**src/rtl/branch_resolve.sv**
```systemverilog
//-----------------------------------------------------------------------------
// branch_resolve
//
// Sits between decode and execute, directly downstream of the branch
// predictor. Each predicted control-flow instruction (JAL or conditional
// branch) that leaves decode is recorded in an in-order queue. When execute
// resolves the oldest instruction, its actual outcome is compared with the
// stored prediction:
//   - on a mismatch a one-cycle flush is raised together with the PC that
//     fetch should have followed, and the queue is cleared (everything younger
//     is wrong-path);
//   - conditional branches are reported back to the predictor as a
//     bp_branch/bp_result training pair;
//   - resolved and mispredicted instructions are counted.
//
// Parameters
//   DEPTH : queue entries (power of two, >= 2)
//   CNT_W : width of the performance counters
//
// Ports
//   clk, rst      : clock, synchronous active-high reset
//   pred_valid    : push - a predicted JAL/branch leaves decode this cycle
//   pred_is_cond  : 1 = conditional branch, 0 = JAL
//   pred_taken    : predictor's taken decision
//   pred_pc       : PC of the instruction
//   pred_target   : pc+imm computed by the predictor
//   ex_valid      : pop - execute resolves the oldest queued instruction
//   ex_taken      : actual outcome
//   flush         : one-cycle pulse, kill younger instructions and redirect
//   redirect_pc   : correct fetch PC, valid while flush=1 (held otherwise)
//   bp_branch     : predictor update strobe (conditional branches only)
//   bp_result     : actual outcome for the predictor
//   full, empty   : queue status (decode must stall while full)
//   overflow      : sticky, push while full without a simultaneous pop
//   underflow     : sticky, pop while empty
//   branch_cnt    : resolved instructions
//   mispred_cnt   : mispredicted instructions
//-----------------------------------------------------------------------------
module branch_resolve #(
    parameter int DEPTH = 4,
    parameter int CNT_W = 32
) (
    input  logic             clk,
    input  logic             rst,
    input  logic             pred_valid,
    input  logic             pred_is_cond,
    input  logic             pred_taken,
    input  logic [31:0]      pred_pc,
    input  logic [31:0]      pred_target,
    input  logic             ex_valid,
    input  logic             ex_taken,
    output logic             flush,
    output logic [31:0]      redirect_pc,
    output logic             bp_branch,
    output logic             bp_result,
    output logic             full,
    output logic             empty,
    output logic             overflow,
    output logic             underflow,
    output logic [CNT_W-1:0] branch_cnt,
    output logic [CNT_W-1:0] mispred_cnt
);

    localparam int             PTR_W      = $clog2(DEPTH);
    localparam logic [PTR_W:0] FULL_COUNT = (PTR_W + 1)'(DEPTH);

    // The queue only needs to remember what to do if the prediction turns out
    // wrong: the path fetch did not follow.
    typedef struct packed {
        logic        is_cond;
        logic        pred_taken;
        logic [31:0] fallback_pc;
    } entry_t;

    //-------------------------------------------------------------------------
    // State
    //-------------------------------------------------------------------------
    entry_t             r_mem [DEPTH];
    logic [PTR_W-1:0]   r_head;
    logic [PTR_W-1:0]   r_tail;
    logic [PTR_W:0]     r_count;
    logic               r_full;
    logic               r_empty;
    logic               r_overflow;
    logic               r_underflow;
    logic               r_flush;
    logic [31:0]        r_redirect_pc;
    logic               r_bp_branch;
    logic               r_bp_result;
    logic [CNT_W-1:0]   r_branch_cnt;
    logic [CNT_W-1:0]   r_mispred_cnt;

    //-------------------------------------------------------------------------
    // Combinational
    //-------------------------------------------------------------------------
    entry_t             w_push_entry;
    entry_t             w_head_entry;
    logic               w_do_pop;
    logic               w_do_push;
    logic               w_mispred;
    logic [PTR_W-1:0]   w_head_nxt;
    logic [PTR_W-1:0]   w_tail_nxt;
    logic [PTR_W:0]     w_count_nxt;

    // A taken prediction means fetch went to the target, so the fallback is
    // the sequential PC; a not-taken prediction falls back to the target.
    always_comb begin
        w_push_entry.is_cond     = pred_is_cond;
        w_push_entry.pred_taken  = pred_taken;
        w_push_entry.fallback_pc = pred_taken ? (pred_pc + 32'd4) : pred_target;
    end

    assign w_head_entry = r_mem[r_head];
    assign w_do_pop     = ex_valid && !r_empty;
    assign w_mispred    = w_do_pop && (w_head_entry.pred_taken != ex_taken);

    // A pop in the same cycle frees a slot, so a push into a full queue is
    // accepted then. A push alongside a mispredicting pop is wrong-path and
    // is discarded.
    assign w_do_push    = pred_valid && (!r_full || w_do_pop) && !w_mispred;

    // NOTE: every signal written here gets a default first, so no path leaves
    // it unassigned and no latch is inferred.
    always_comb begin
        w_head_nxt  = r_head;
        w_tail_nxt  = r_tail;
        w_count_nxt = r_count;
        if (w_mispred) begin
            w_head_nxt  = '0;
            w_tail_nxt  = '0;
            w_count_nxt = '0;
        end else begin
            if (w_do_pop) begin
                w_head_nxt = r_head + PTR_W'(1);
            end
            if (w_do_push) begin
                w_tail_nxt = r_tail + PTR_W'(1);
            end
            case ({w_do_push, w_do_pop})
                2'b10:   w_count_nxt = r_count + (PTR_W + 1)'(1);
                2'b01:   w_count_nxt = r_count - (PTR_W + 1)'(1);
                default: w_count_nxt = r_count;
            endcase
        end
    end

    //-------------------------------------------------------------------------
    // Queue storage
    //-------------------------------------------------------------------------
    // NOTE: the entry array has no reset; an entry is only ever read after it
    // has been written, and leaving it out of reset keeps it a plain RAM.
    always_ff @(posedge clk) begin
        if (w_do_push) begin
            r_mem[r_tail] <= w_push_entry;
        end
    end

    //-------------------------------------------------------------------------
    // Pointers and status
    //-------------------------------------------------------------------------
    // NOTE: sequential state uses non-blocking assignments so every register
    // samples the pre-edge value of every other register.
    always_ff @(posedge clk) begin
        if (rst) begin
            r_head      <= '0;
            r_tail      <= '0;
            r_count     <= '0;
            r_full      <= 1'b0;
            r_empty     <= 1'b1;
            r_overflow  <= 1'b0;
            r_underflow <= 1'b0;
        end else begin
            r_head  <= w_head_nxt;
            r_tail  <= w_tail_nxt;
            r_count <= w_count_nxt;
            r_full  <= (w_count_nxt == FULL_COUNT);
            r_empty <= (w_count_nxt == '0);
            if (pred_valid && r_full && !w_do_pop) begin
                r_overflow <= 1'b1;
            end
            if (ex_valid && r_empty) begin
                r_underflow <= 1'b1;
            end
        end
    end

    //-------------------------------------------------------------------------
    // Resolution outputs (one cycle after the pop) and counters
    //-------------------------------------------------------------------------
    always_ff @(posedge clk) begin
        if (rst) begin
            r_flush       <= 1'b0;
            r_redirect_pc <= '0;
            r_bp_branch   <= 1'b0;
            r_bp_result   <= 1'b0;
            r_branch_cnt  <= '0;
            r_mispred_cnt <= '0;
        end else begin
            r_flush     <= w_mispred;
            r_bp_branch <= w_do_pop && w_head_entry.is_cond;
            r_bp_result <= w_do_pop && ex_taken;
            // redirect_pc only carries meaning alongside flush, so it holds
            // between mispredicts instead of toggling on every pop.
            if (w_mispred) begin
                r_redirect_pc <= w_head_entry.fallback_pc;
                r_mispred_cnt <= r_mispred_cnt + CNT_W'(1);
            end
            if (w_do_pop) begin
                r_branch_cnt <= r_branch_cnt + CNT_W'(1);
            end
        end
    end

    assign flush       = r_flush;
    assign redirect_pc = r_redirect_pc;
    assign bp_branch   = r_bp_branch;
    assign bp_result   = r_bp_result;
    assign full        = r_full;
    assign empty       = r_empty;
    assign overflow    = r_overflow;
    assign underflow   = r_underflow;
    assign branch_cnt  = r_branch_cnt;
    assign mispred_cnt = r_mispred_cnt;

endmodule
```
**config.mk**
```make
export PLATFORM = ihp-sg13g2
export DESIGN_NAME = branch_resolve
export DESIGN_NICKNAME = d
export VERILOG_FILES = /design/src/rtl/branch_resolve.sv
export SDC_FILE = /design/constraint.sdc
export NUM_CORES = 1
export LEC_CHECK = 0
export BUFFER_PORTS_ARGS = -buffer_cell sg13g2_buf_2
export CAP_MARGIN = 0
export CORE_ASPECT_RATIO = 1.25
export CORE_UTILIZATION = 60
export CTS_CLUSTER_DIAMETER = 40
export CTS_CLUSTER_SIZE = 8
export DETAILED_ROUTE_END_ITERATION = 10
export PLACE_DENSITY = 0.84
export SYNTH_ARGS = -nofsm -noshare
export SYNTH_HDL_FRONTEND = slang
export SYNTH_SLANG_ARGS = --single-unit
```
**constraint.sdc**
```tcl
create_clock -name clk -period 4 [get_ports clk]
set_input_delay 0.2 -clock clk [delete_from_list [all_inputs] [get_ports clk]]
set_output_delay 0.2 -clock clk [all_outputs]
set_load 0.05 [all_outputs]
```
==> flow_metrics.py <==
metrics = {
    "outcome": {
        "status": "complete, no violations",
    },
    "critical_path": {
        "cp_max_fo": 8,
        "slowest_delay_ns": 0.38,
        "ff2ff_path_depth": 7,
        "path_cells": "mux4_1 > xnor2_1 > o21ai_1 > nor2_2 > buf_1 > buf_1 > mux2_1",
        "crit_required_ns": 4.18,
        "cpMostUsedCell": "buf_1",
        "cp_data_arrival_time_ns": 2.62,
        "startpoint_type": "register",
        "crit_path_end_kind": "register",
        "r2r_slack_ns": 1.56,
        "worstSetupPathType": "register to register",
        "crit_slowest_cell": "dfrbpq_1",
        "r2r-end": "r_mem[0][13]",
    },
    "floorplan": {
        "coreArea_um2": 37600,
        "fp.dieH_um": 254,
        "num_tap_cells": 0,
        "num_io_pins": 174,
        "die_w_um": 210,
        "initial_core_util_pct": 61.0,
        "rows": 57,
        "dieArea_um2": 53300,
    },
    "timing": {
        "max_freq_mhz": 410,
        "drv_fanout": 0,
        "hold_viol": 0,
        "whs_ns": 0.0738,
        "maxSlewViolCount": 0,
        "setup_violations": 0,
        "max_slew_margin_pct": 80.2,
        "worst_slew_pin_slew_ns": 0.496,
        "skew_ns": 0.00739,
        "rsz0062_at_grt": "no",
        "finalCritPeriodShare_pct": 61.0,
        "setup_ws_ns": 1.56,
        "fin_crit_ns": 2.44,
        "finalSetupTns_ns": 0,
    },
    "grt": {
        "grt_usage_pct": 11.0,
        "overflow": 0,
        "grt_max_degree": 9,
        "antenna_found_initial": 0,
        "grt_pass1_wl_um": 69000,
        "grt_pass1_vias": 9823,
    },
    "route": {
        "drt_iter0_markers": 514,
        "routedWlPerCell_um": 27.3,
        "viasPerCell": 5.92,
        "drt-total-wl_um": 44600,
        "vias": 9669,
        "ant_nets": 0,
        "drcViolationCount": 0,
        "firstDrtPassIters": 5,
    },
    "min_path": {
        "min_to": "mispred_cnt[8]",
        "worst_hold_path_type": "primary input to register",
        "whs_path_depth": 2,
        "min_from": "rst",
    },
    "synthesis": {
        "ys_types": 35,
        "ys_warn_count": 1,
        "ys_ff_latch": 248,
        "ys.flop_type": "dfrbpq_1",
        "syn_area_um2": 23000,
        "ys_seq_area_share_pct": 52.9,
        "syn_avg_cell_area_um2": 19.9,
        "synth_cells": 1157,
    },
    "cts": {
        "htree_levels": 3,
        "cts.sinks": 248,
        "cts_hold_buf": 0,
        "clkTransAtPathRegs_ns": 0.03,
        "clock_latency_ns": 0.31,
        "root_buffer": "buf_8",
        "cts_tree": "done",
        "cts_resized": 0,
        "cts_made_buffers": 47,
        "cts_setup_buffers": 0,
        "clock_path_buffers": 3,
    },
    "final_layout": {
        "final_area_um2": 28200,
        "nFillCells": 1491,
        "nets": 1684,
        "n_antenna_cell": 0,
        "fin_cells": 1632,
        "fin_util_pct": 74.9,
        "drive_above_1_share_pct": 14.6,
        "area_growth_pct": 22.8,
    },
    "place": {
        "placed_cells": 1564,
        "gp_congestion": 0.551,
        "dp_hpwl_um": 34200,
        "place_ws_ns": 1.60,
        "port_buffers": 173,
        "placed_cell_area_um2": 26000,
    },
    "power": {
        "p_per_area_nw_per_um2": 284,
        "p_total_mw": 8.02,
        "peakVddDrop_mv": 3.78,
        "p_leak_nw": 794,
    },
    "job": {
        "max_cap_violations": 0,
    },
}
==> flip-flops by register name (all words and copies together) (netlist names), 2 cells and up, named ones only <==
register	cells
mispred_cnt	32
branch_cnt	32
r_count	3
redirect_pc	32
r_tail	2
r_mem	136
r_head	2
==> worst max-delay path by stage <==
| stage | start | end | slack [ns] |
|---|---|---|---|
| after floorplan | mispred_cnt[9] | mispred_cnt[30] | 2.46 |
| after global placement | register | r_mem[0][9] | 1.68 |
| after detailed placement | register | r_mem[0][13] | 1.60 |
| after CTS | register | r_mem[0][10] | 1.56 |
| after global routing | register | r_mem[0][7] | 1.37 |
| final | register | r_mem[0][13] | 1.56 |
==> cells in the mapped netlist, drive strengths merged, types with 19 or more instances <==
library cell  instances  area (µm²)
buf                  92         949
xnor2                33         479
mux2                140        2540
nor3                 22         207
dfrbpq              248       12100
or3                  19         241
nand4                33         359
nand3                47         426
nor2                 78         581
inv                  38         207
mux4                 34        1300
and4                 19         276
nand2               116         842
o21ai                44         399
a21oi                87         789
==> routing by layer <==
metal   routed length [µm]  global-route usage, %
Metal5                   0                      0
Metal2               24000                   28.8
Metal3               18900                   16.3
Metal4                1650                  0.398
==> critical path, delay by kind of cell, from the launching register on <==
| kind | cells | cell delay (ns) |
|---|---|---|
| buffers and inverters | 2 | 0.58 |
| multiplexers | 2 | 0.55 |
| flip-flops | 1 | 0.38 |
| AO/OA/AOI/OAI | 1 | 0.33 |
| XOR/XNOR | 1 | 0.27 |
| AND/OR/NAND/NOR | 1 | 0.21 |
==> report_power, final <==
part	total (mW)	internal, mW	switching (mW)
clock network	2.53	1.72	0.805
logic	0.992	0.543	0.449
registers	4.50	4.25	0.257
total	8.02	6.51	1.51
==> layout by cell type (no fill, tap or decap), types with 2 or more instances in the layout <==
cell      Yosys  layout
or4_1         2       2
a221oi_1      3       3
nand2_1     116     116
inv_4         0       3
o21ai_1      44      44
and3_1       10      10
buf_2        18     173
or2_1         4       4
buf_16        1      41
inv_1        38      46
nor2_2        4       4
xor2_1       16      16
dfrbpq_1    248     248
buf_8        12      12
and4_1       19      19
buf_1        59      79
mux2_1      140     140
and2_1       12      12
nor4_1       14      14
or3_1        19      19
nand2b_1      8       8
a21oi_1      87      87
inv_2         0       4
tiehi         1     248
nand3b_1      9       9
nor2b_1      14      14
nand3_1      47      47
a21o_1       12      12
xnor2_1      33      33
mux4_1       34      34
nor3_1       21      21
nor2_1       74      74
nand4_1      33      33
==> cell type report <==
cell class                      instances  area, µm²  share of cell area, %
Sequential cell                       248      12100                   43.1
Multi-Input combinational cell        778       9660                   34.3
Clock buffer                           53       2140                   7.60
Timing Repair Buffer                  252       2140                   7.60
Tie cell                              248       1800                   6.38
Inverter                               38        207                  0.733
Clock inverter                         15        105                  0.373
==> kinds of logic (layout without fill, tap and decap cells) <==
group	after synthesis	after routing	share of synthesized area, %
XOR/XNOR	49	49	3.10
buffers and inverters	130	358	5.03
other	1	248	0.0316
AND/OR/NAND/NOR	408	408	16.2
flip-flops	248	248	52.9
multiplexers	174	174	16.7
AO/OA/AOI/OAI	147	147	6.07
No activity file was read; power rests on OpenSTA's default activity.
